### src/rtl/config_loader.sv
// Streams a word-organised bitstream into a serial configuration chain, one bit per
// strobe, clearing the chain first and checking the chain's return path stays at zero.
module config_loader #(
  parameter int WORD      = 32,
  parameter int CHAIN_LEN = 64
) (
  input  logic            clk,
  input  logic            reset,
  input  logic            start,
  input  logic [WORD-1:0] word_in,
  input  logic            word_valid,
  output logic            word_ready,
  output logic            chain_out,
  output logic            chain_shift,
  output logic            chain_reset,
  input  logic            chain_ret,
  output logic            busy,
  output logic            done,
  output logic            error
);

  localparam int NW  = (CHAIN_LEN + WORD - 1) / WORD;
  localparam int BIW = (WORD > 1) ? $clog2(WORD) : 1;
  localparam int WCW = $clog2(NW + 1);
  localparam int BCW = $clog2(CHAIN_LEN + 1);

  localparam logic [BIW-1:0] LAST_IDX  = BIW'(WORD - 1);
  localparam logic [WCW-1:0] NW_CNT    = WCW'(NW);
  localparam logic [BCW-1:0] FINAL_BIT = BCW'(CHAIN_LEN - 1);

  typedef enum logic [1:0] {
    IDLE   = 2'd0,
    CLEAR  = 2'd1,
    LOAD   = 2'd2,
    FINISH = 2'd3
  } state_t;

  state_t          state_r;
  state_t          next_state_s;
  logic [WORD-1:0] hold_r;
  logic            hold_valid_r;
  logic [BIW-1:0]  bit_idx_r;
  logic [WCW-1:0]  words_r;
  logic [BCW-1:0]  bits_r;
  logic            error_r;
  logic            strobe_s;
  logic            last_in_hold_s;
  logic            accept_s;

  // State register
  always_ff @(posedge clk) begin
    if (reset) begin
      state_r <= IDLE;
    end else begin
      state_r <= next_state_s;
    end
  end

  // Next-state and output decode; all outputs depend only on registered state
  always_comb begin
    next_state_s   = state_r;
    strobe_s       = 1'b0;
    last_in_hold_s = 1'b0;
    word_ready     = 1'b0;
    chain_out      = 1'b0;
    chain_reset    = 1'b0;
    busy           = 1'b0;
    done           = 1'b0;
    case (state_r)
      IDLE: begin
        if (start) begin
          next_state_s = CLEAR;
        end else begin
          next_state_s = IDLE;
        end
      end
      CLEAR: begin
        chain_reset  = 1'b1;
        busy         = 1'b1;
        next_state_s = LOAD;
      end
      LOAD: begin
        busy = 1'b1;
        if (hold_valid_r) begin
          strobe_s  = 1'b1;
          chain_out = hold_r[bit_idx_r];
          // The final chain bit may sit below the top of the last word
          last_in_hold_s = (bit_idx_r == LAST_IDX) || (bits_r == FINAL_BIT);
        end else begin
          strobe_s       = 1'b0;
          last_in_hold_s = 1'b0;
        end
        word_ready = (words_r < NW_CNT) && (!hold_valid_r || last_in_hold_s);
        if (strobe_s && (bits_r == FINAL_BIT)) begin
          next_state_s = FINISH;
        end else begin
          next_state_s = LOAD;
        end
      end
      FINISH: begin
        busy         = 1'b1;
        done         = 1'b1;
        next_state_s = IDLE;
      end
      default: begin
        next_state_s = IDLE;
      end
    endcase
  end

  assign chain_shift = strobe_s;
  assign accept_s    = word_valid && word_ready;
  assign error       = error_r;

  // Holding buffer, bit/word counters and sticky readback error
  always_ff @(posedge clk) begin
    if (reset) begin
      hold_r       <= '0;
      hold_valid_r <= 1'b0;
      bit_idx_r    <= '0;
      words_r      <= '0;
      bits_r       <= '0;
      error_r      <= 1'b0;
    end else if ((state_r == IDLE) && start) begin
      hold_valid_r <= 1'b0;
      bit_idx_r    <= '0;
      words_r      <= '0;
      bits_r       <= '0;
      error_r      <= 1'b0;
    end else begin
      if (strobe_s) begin
        bits_r <= bits_r + BCW'(1);
        if (chain_ret) begin
          error_r <= 1'b1;
        end else begin
          error_r <= error_r;
        end
        if (last_in_hold_s) begin
          hold_valid_r <= 1'b0;
          bit_idx_r    <= '0;
        end else begin
          bit_idx_r <= bit_idx_r + BIW'(1);
        end
      end else begin
        bits_r <= bits_r;
      end
      // A refill in the same cycle as the last bit overrides the empty/rewind above
      if (accept_s) begin
        hold_r       <= word_in;
        hold_valid_r <= 1'b1;
        bit_idx_r    <= '0;
        words_r      <= words_r + WCW'(1);
      end else begin
        words_r <= words_r;
      end
    end
  end

endmodule

### config.mk
export PLATFORM = ihp-sg13g2
export DESIGN_NAME = config_loader
export DESIGN_NICKNAME = d
export VERILOG_FILES = /design/src/rtl/config_loader.sv
export SDC_FILE = /design/constraint.sdc
export NUM_CORES = 1
export LEC_CHECK = 0
export BUFFER_PORTS_ARGS = -buffer_cell sg13g2_buf_2
export CAP_MARGIN = 20
export CORE_UTILIZATION = 55
export DETAILED_ROUTE_END_ITERATION = 16
export PLACE_DENSITY = 0.84
export SKIP_LAST_GASP = 1
export SYNTH_ARGS = -nofsm -noshare
export SYNTH_HDL_FRONTEND = slang
export SYNTH_SLANG_ARGS = --single-unit
### constraint.sdc
create_clock -name clk -period 1.6 [get_ports clk]
set_input_delay 0.32 -clock clk [delete_from_list [all_inputs] [get_ports clk]]
set_output_delay 0.32 -clock clk [all_outputs]
set_load 0.05 [all_outputs]
==> impl_metrics.yaml, run 1 <==
floorplan:
  dieWidth_um: 132
  boundaryPins: 44
  start_util_pct: 56.5
  rows: 25
  die-area_um2: 17300
  core_area_um2: 9070
  tap_cells: 0
  fp.dieH_um: 132
critical_path:
  critPathMaxFanout: 5
  path_cells: "buf_4, mux4_1, mux4_1, nor2_1, nor4_2, buf_8"
  worst_setup_path_end_kind: "primary output"
  cpMaxStageDelayCell: "dfrbpq_2"
  cp.arrival_ns: 1.25
  crit_buf_inv: 2
  startpoint_type: "register"
  cp_top_family: "multiplexers"
  path_class: "reg2out"
  required_ns: 1.28
  cp_slowest_stage_delay_ns: 0.20
  cp_common_cell: "mux4_1"
routing:
  routed-wl-metal4_um: 189
  wl_um: 8130
  wl_per_cell_um: 21.4
  viasPerCell: 5.18
  vias: 1967
  drtIter0Drc: 117
  antenna_left: 0
  metal3_length_um: 3490
  drcViolationCount: 0
  drt-metal2-wl_um: 4450
  drtPass1Iterations: 4
synth:
  synth.largest_area_cell: "dfrbpq_1"
  synth.avg_cell_area_um2: 20.2
  synthTopCellsByCount: "nor2b_1, dfrbpq_1, mux2_1"
  synthFlopType: "dfrbpq_1"
  yosysMostFrequentCell: "nor2b_1"
  synthCells: 254
  ys_ff_latch: 50
  synthDistinctLibCells: 30
  synth_area_leaders: "dfrbpq_1, mux2_1, nor2b_1"
  synth_top_area_share_pct: 47.8
  syn_area_um2: 5120
  synth_seq_area_share_pct: 47.8
  yosysWarnings: 1
final_layout:
  fin_area_um2: 6010
  regArea_um2: 2460
  area_growth_pct: 17.4
  post_route_cells_drive_above_1_share_pct: 18.2
  fill_cells: 455
  multi_input_area_um2: 2260
  antenna_cells: 0
  final_net_count: 413
sta:
  post-route-period-util_pct: 98.3
  hold_slack_ns: 0.269
  skew_ns: 0.00386
  fmax_mhz: 636
  drv_slew: 0
  maxSlewHeadroom_pct: 87.4
  tightestPinTransition_ns: 0.317
  drv_fanout: 0
  hold_viol_final: 0
  setup_viol: 0
  fin_crit_ns: 1.57
  rsz0062_at_grt: "yes"
power_and_ir_drop:
  report.power.total_w: 0.00240
  ir_drop_mv: 5.19
  power.leakage_nw: 218
  powerDensity_nw_per_um2: 399
clocking:
  cts.sinks: 50
  clk-insertion-delay-late_ns: 0.23
  cts_tree: "built"
  postCtsHoldBufs: 0
  cts_root_buffer: "buf_4"
  clk_pin_slew_worst_paths_ns: 0.05
  cts_buffers: 9
  cts_buffer_depth: 2
  cts_htree_levels: 3
placement:
  post-dp-hpwl_um: 6390
  gp_congestion: 0.496
  place_area_um2: 5730
  numPortBuffers: 43
global_routing:
  grt_max_degree: 9
  grtUsageTotal_pct: 6.68
  grt_pass1_vias: 2090
  overflow: 0
  grt_pass1_wl_um: 12800
  antenna_found_initial: 0
flow_run:
  cap_violations: 0
min_path:
  hold_class: "in2reg"
outcome:
  outcome: "finished clean"
==> through the flow <==
step                utilization [%]  setup TNS, ns  instances  setup slack [ns]
finish                         66.3              0        380            0.0278
global route                   66.3        -0.0472        380           -0.0472
CTS                            65.3        -0.0110        371           -0.0110
detailed placement             63.1              0        355             0.153
global placement               63.1              0        355             0.191
floorplan                         -              0        303             0.249
==> final cells by class <==
type                       count  area share [%]
multi-input combinational    177            37.5
timing repair buffer          79            12.0
clock buffer                   9            2.17
sequential                    50            40.9
clock inverter                 6           0.543
tie                           50            6.04
inverter                       9           0.815
==> state kept, by name, summed over array words and instances, names as in the netlist <==
register,count
words_r,2
hold_valid_r,1
error,1
bits_r,7
state_r,2
bit_idx_r,5
hold_r,32
==> layer usage <==
metal | global-route usage [%] | part of all wire [%] | vias up
Metal1 | - | - | 1088
Metal2 | 17.6 | 55 | 854
Metal3 | 10.1 | 43 | 25
Metal4 | 0 | 2.3 | 0
Metal5 | 0 | 0 | -
==> final timing paths <==
check                     from          to  slack [ns]  cells after the start
setup reg to reg     bits_r[0]   hold_r[7]        0.09                      8
hold reg to reg          error       error        0.29                      2
hold / removal           reset  state_r[0]        0.27                      2
setup / recovery  bit_idx_r[1]   chain_out        0.03                      6
==> kinds of logic (layout without fill, tap and decap cells) <==
logic type                after synthesis  in the layout  synth area share [%]
and+or+nand+nor                       113            113                  20.0
muxes                                  43             43                  18.7
other                                   1             50                 0.142
xor gates and xnor gates               11             11                  3.12
buffers and inverters                  26            103                  8.25
DFF                                    50             50                  47.8
AOI/OAI and AO/OA                      10             10                  1.95
==> report_power, final <==
group	internal [W]	switching (W)
Clock	0.000219	0.000278
Combinational	0.0000926	0.0000830
Sequential	0.00172	0.0000107
Total	0.00203	0.000371
==> cell usage in the layout (no fill, tap or decap) <==
cell type and count:
or4_1 1, inv_1 15, nand2_1 9, and2_1 6
nand3b_1 2, xnor2_1 6, nor3_1 2, o21ai_1 2
nand3_1 2, mux2_1 34, or2_2 1, a221oi_1 1
a21o_1 1, buf_2 44, buf_8 2, nor4_2 1
buf_4 14, nor2_1 14, mux4_1 9, nand2b_1 3
nor3_2 1, dfrbpq_2 6, a21oi_1 6, xor2_1 5
nand4_1 3, and4_1 1, buf_1 28, nor2b_1 65
dfrbpq_1 44, and3_1 2, tiehi 50
==> what timing repair did <==
action,in CTS,in global routing
endpoints found under the setup margin,2,3
setup buffers,1,10
cloned,0,0
pin swaps,1,5
gates resized for setup,7,4
Note: power is estimated with default switching activity, not from simulation.
==> inputs of run 2 (changes only) <==
- RECOVER_POWER: unset -> 25
==> impl_metrics.yaml, run 2 (synthesized netlist as in run 1, its figures left out) <==
outcome:
  outcome: "finished clean"
sta:
  maxSlewHeadroom_pct: 87.4
  hold_viol_final: 0
  fin_crit_ns: 1.58
  fin_ws_ns: 0.0236
  drv_fanout: 0
  rsz0062_at_grt: "yes"
  tightestPinTransition_ns: 0.317
  post-route-period-util_pct: 98.5
  fmax_mhz: 634
  skew_ns: 0.00382
  setup_viol: 0
  drv_slew: 0
  fin_tns_setup_ns: 0
clocking:
  cts_buffers: 9
  clk-insertion-delay-late_ns: 0.24
  cts_root_buffer: "buf_4"
  cts.sinks: 50
  cts_buffer_depth: 2
  cts_tree: "built"
  clk_pin_slew_worst_paths_ns: 0.05
  postCtsHoldBufs: 0
  cts_htree_levels: 3
power_and_ir_drop:
  ir_drop_mv: 5.19
  report.power.total_w: 0.00240
  powerDensity_nw_per_um2: 400
  power.leakage_nw: 218
final_layout:
  reg.largest.list: "hold_r: 32 flops, bits_r: 7 flops, bit_idx_r: 5 flops"
  mostFrequentLayoutCell: "nor2b_1"
  final_net_count: 413
  post_route_cells_drive_above_1_share_pct: 16.8
  largest-register: "hold_r"
  fin_area_um2: 6000
  antenna_cells: 0
  largest_register_ffs: 32
  fill_cells: 455
  area_growth_pct: 17.2
  layout_common_cells: "nor2b_1, tiehi, dfrbpq_1"
floorplan:
  boundaryPins: 44
  fp.dieH_um: 132
  rows: 25
  dieWidth_um: 132
  core_area_um2: 9070
  start_util_pct: 56.5
  tap_cells: 0
  die-area_um2: 17300
placement:
  place_area_um2: 5730
  pre_cts_slack_ns: 0.153
  gp_congestion: 0.496
  numPortBuffers: 43
  post-dp-hpwl_um: 6390
critical_path:
  path_class: "reg2out"
  critPathMaxFanout: 5
  required_ns: 1.28
  startpoint_type: "register"
  cp.arrival_ns: 1.26
  worst_setup_path_end_kind: "primary output"
global_routing:
  overflow: 0
  grt_pass1_vias: 2090
  grt_max_degree: 9
  antenna_found_initial: 0
  grtUsageTotal_pct: 6.68
  grt_pass1_wl_um: 12800
min_path:
  hold_class: "in2reg"
routing:
  antenna_left: 0
  vias: 1970
  drt-metal2-wl_um: 4540
  wl_per_cell_um: 21.4
  wl_um: 8150
  drtPass1Iterations: 4
  drcViolationCount: 0
  drtIter0Drc: 133
  viasPerCell: 5.18
  metal3_length_um: 3490
  routed-wl-metal4_um: 111
flow_run:
  cap_violations: 0
-- run 2: what timing repair did --
item                                    in CTS  in global routing
resized for setup                            7                  4
setup buffers                                1                 10
endpoints found under the setup margin       2                  3
pin swaps                                    1                  5
-- run 2: where the power goes --
group | total [W] | internal, W | switching, W
sequential | 0.00173 | 0.00172 | 0.0000107
clock | 0.000499 | 0.000219 | 0.000280
combinational | 0.000174 | 0.0000915 | 0.0000829
-- run 2: metal layers --
layer | global-route usage (%) | vias to the layer above | share of wire, %
Metal1 | - | 1088 | -
Metal2 | 17.6 | 863 | 56
Metal3 | 10.1 | 19 | 43
Metal4 | 0 | 0 | 1.4
Metal5 | 0 | - | 0
-- run 2: cell type report --
type / count / area [um^2] / area share (%)
tie: 50 / 363 / 6.04
clock buffer: 9 / 131 / 2.18
multi-input combinational: 177 / 2260 / 37.6
clock inverter: 6 / 32.7 / 0.544
timing repair buffer: 79 / 715 / 11.9
inverter: 9 / 49.0 / 0.816
sequential: 50 / 2460 / 40.9
-- run 2: per-stage QoR --
step / utilization (%) / hold WS (ns) / instances
2_1_floorplan: - / 0.284 / 303
3_3_place_gp: 63.1 / 0.275 / 355
3_5_place_dp: 63.1 / 0.276 / 355
4_1_cts: 65.3 / 0.256 / 371
5_1_grt: 66.2 / 0.245 / 380
6_report: 66.2 / 0.264 / 380
-- run 2: final timing paths --
path	startpoint	endpoint	slack (ns)	cells past startpoint
max	bit_idx_r[1]	chain_out	0.02	6
min	chain_ret	error	0.26	3
min reg2reg	error	error	0.29	2
max reg2reg	bits_r[0]	hold_r[7]	0.05	8
-- run 2: worst max-delay path: stages, from the launching register on --
cell	delay [ns]
dfrbpq_2	0.20
buf_4	0.09
mux4_1	0.20
mux4_1	0.16
nor2_1	0.04
nor4_2	0.19
buf_8	0.13
==> inputs of run 3 (changes only) <==
- ABC_AREA: unset -> 1
- PLACE_DENSITY: 0.84 -> 0.83
==> impl_metrics.yaml, run 3 <==
outcome:
  outcome: "finished clean"
routing:
  drtPass1Iterations: 4
  vias: 2845
  drcViolationCount: 0
  wl_um: 10300
  routed-wl-metal4_um: 456
  viasPerCell: 5.17
  wl_per_cell_um: 18.8
  drtIter0Drc: 199
  metal3_length_um: 4290
  drt-metal2-wl_um: 5600
  antenna_left: 0
final_layout:
  fill_cells: 499
  fin_area_um2: 6530
  reg.largest.list: "hold_r: 32 flops, bits_r: 7 flops, bit_idx_r: 5 flops"
  layout_common_cells: "nand2_1, inv_1, tiehi"
  mostFrequentLayoutCell: "nand2_1"
  area_growth_pct: 21.0
  fin_cells: 550
  largest-register: "hold_r"
  antenna_cells: 0
  largest_register_ffs: 32
  post_route_cells_drive_above_1_share_pct: 13.8
  final_net_count: 583
critical_path:
  reg2regPathDepth: 8
  critPathMaxFanout: 7
  cp.arrival_ns: 1.24
  ff2ff_setup_slack_ns: 0.14
  r2r-start: "state_r[0]"
  required_ns: 1.28
  crit_start: "bit_idx_r[2]"
  crit_end: "chain_out"
  worst_setup_path_end_kind: "primary output"
  startpoint_type: "register"
  path_class: "reg2out"
  r2r-end: "bit_idx_r[3]"
clocking:
  cts_buffers: 9
  cts.sinks: 50
  cts_htree_levels: 3
  cts_buffer_depth: 2
  clk-insertion-delay-late_ns: 0.24
  postCtsHoldBufs: 0
  clk_pin_slew_worst_paths_ns: 0.05
  cts_root_buffer: "buf_4"
  cts_tree: "built"
min_path:
  hold_class: "in2reg"
placement:
  pre_cts_slack_ns: 0.191
  post-dp-hpwl_um: 7840
  dp.cells: 528
  place_area_um2: 6190
  gp_congestion: 0.501
  numPortBuffers: 43
synth:
  synthCells: 423
  yosysWarnings: 1
  ys_ff_latch: 50
  synthFlopType: "dfrbpq_1"
  syn_area_um2: 5400
  synth_seq_area_share_pct: 45.4
  synth_area_leaders: "dfrbpq_1, nand2_1, inv_1"
  synth_top_area_share_pct: 45.4
  yosysMostFrequentCell: "nand2_1"
  synth.largest_area_cell: "dfrbpq_1"
  synthTopCellsByCount: "nand2_1, inv_1, dfrbpq_1"
  synthDistinctLibCells: 22
  synth.avg_cell_area_um2: 12.8
sta:
  hold_viol_final: 0
  setup_viol: 0
  drv_fanout: 0
  fin_ws_ns: 0.0366
  fmax_mhz: 640
  maxSlewHeadroom_pct: 85.7
  tightestPinTransition_ns: 0.358
  fin_tns_setup_ns: 0
  fin_crit_ns: 1.56
  drv_slew: 0
  skew_ns: 0.00607
  post-route-period-util_pct: 97.7
global_routing:
  grt_max_degree: 9
  grtUsageTotal_pct: 7.92
  overflow: 0
  grt_pass1_wl_um: 15900
  antenna_found_initial: 0
  grt_pass1_vias: 2671
power_and_ir_drop:
  powerDensity_nw_per_um2: 381
  power.leakage_nw: 195
  ir_drop_mv: 4.53
floorplan:
  die-area_um2: 18000
  boundaryPins: 44
  tap_cells: 0
  fp.dieH_um: 134
  dieWidth_um: 134
  rows: 25
  core_area_um2: 9300
  start_util_pct: 58.0
flow_run:
  cap_violations: 0
[run 3: final cells by class]
class	count	area, um^2	area share, %
Sequential cell	50	2450	37.6
Multi-Input combinational cell	274	2350	36.0
Timing Repair Buffer	86	777	11.9
Inverter	75	419	6.42
Tie cell	50	363	5.56
Clock buffer	9	131	2.00
Clock inverter	6	32.7	0.500
[run 3: critical path, stage by stage, from the launching register on]
cell and delay, ns:
dfrbpq_2 0.23, buf_8 0.10, buf_2 0.08, nand2_1 0.04, nand3_1 0.08, nand2_1 0.06, nand2_1 0.08, nand2_2 0.05
nand2_2 0.05, nand2_2 0.03, nand2_2 0.05, nor2b_2 0.07, buf_8 0.10
[run 3: metrics by stage]
stage	util, %	power, W	hold slack, ns
6_report	70.2	0.00249	0.213
3_5_place_dp	66.6	0.00200	0.282
2_1_floorplan	-	0.00192	0.275
3_3_place_gp	66.6	0.00199	0.275
5_1_grt	70.2	0.00257	0.191
4_1_cts	68.6	0.00249	0.188
[run 3: how the worst min path moves through the flow]
stage	startpoint	end	slack, ns	cells after the start
after CTS	reset	state_r[0]	0.19	2
after global placement	error	error	0.27	2
after detailed placement	error	error	0.28	2
after floorplan	words_r[1]	words_r[1]	0.28	2
after global routing	reset	state_r[0]	0.19	2
final	reset	state_r[0]	0.21	2
[run 3: power by group]
part / switching [W] / internal (W)
sequential: 0.0000104 / 0.00174
combinational: 0.000135 / 0.0000938
clock: 0.000289 / 0.000219
total: 0.000435 / 0.00205
[run 3: kinds of logic after synthesis]
kind of cell / share of synthesized area, %
buffers and inverters: 11.6
AOI/OAI and AO/OA: 1.85
and+or+nand+nor: 40.5
xor gates and xnor gates: 0.538
DFF: 45.4
other: 0.134
[run 3: routing by layer]
layer / GRT usage, % / vias to the layer above / part of all wire [%]
Metal5: 0 / - / 0
Metal1: - / 1540 / -
Metal3: 11.8 / 83 / 41
Metal2: 20.9 / 1222 / 54
Metal4: 0 / 0 / 4.4
[run 3: what timing repair did]
item	in CTS	in global routing
gates resized for setup	8	30
setup buffers	1	6
setup endpoints to repair	1	1
pin swaps	0	14
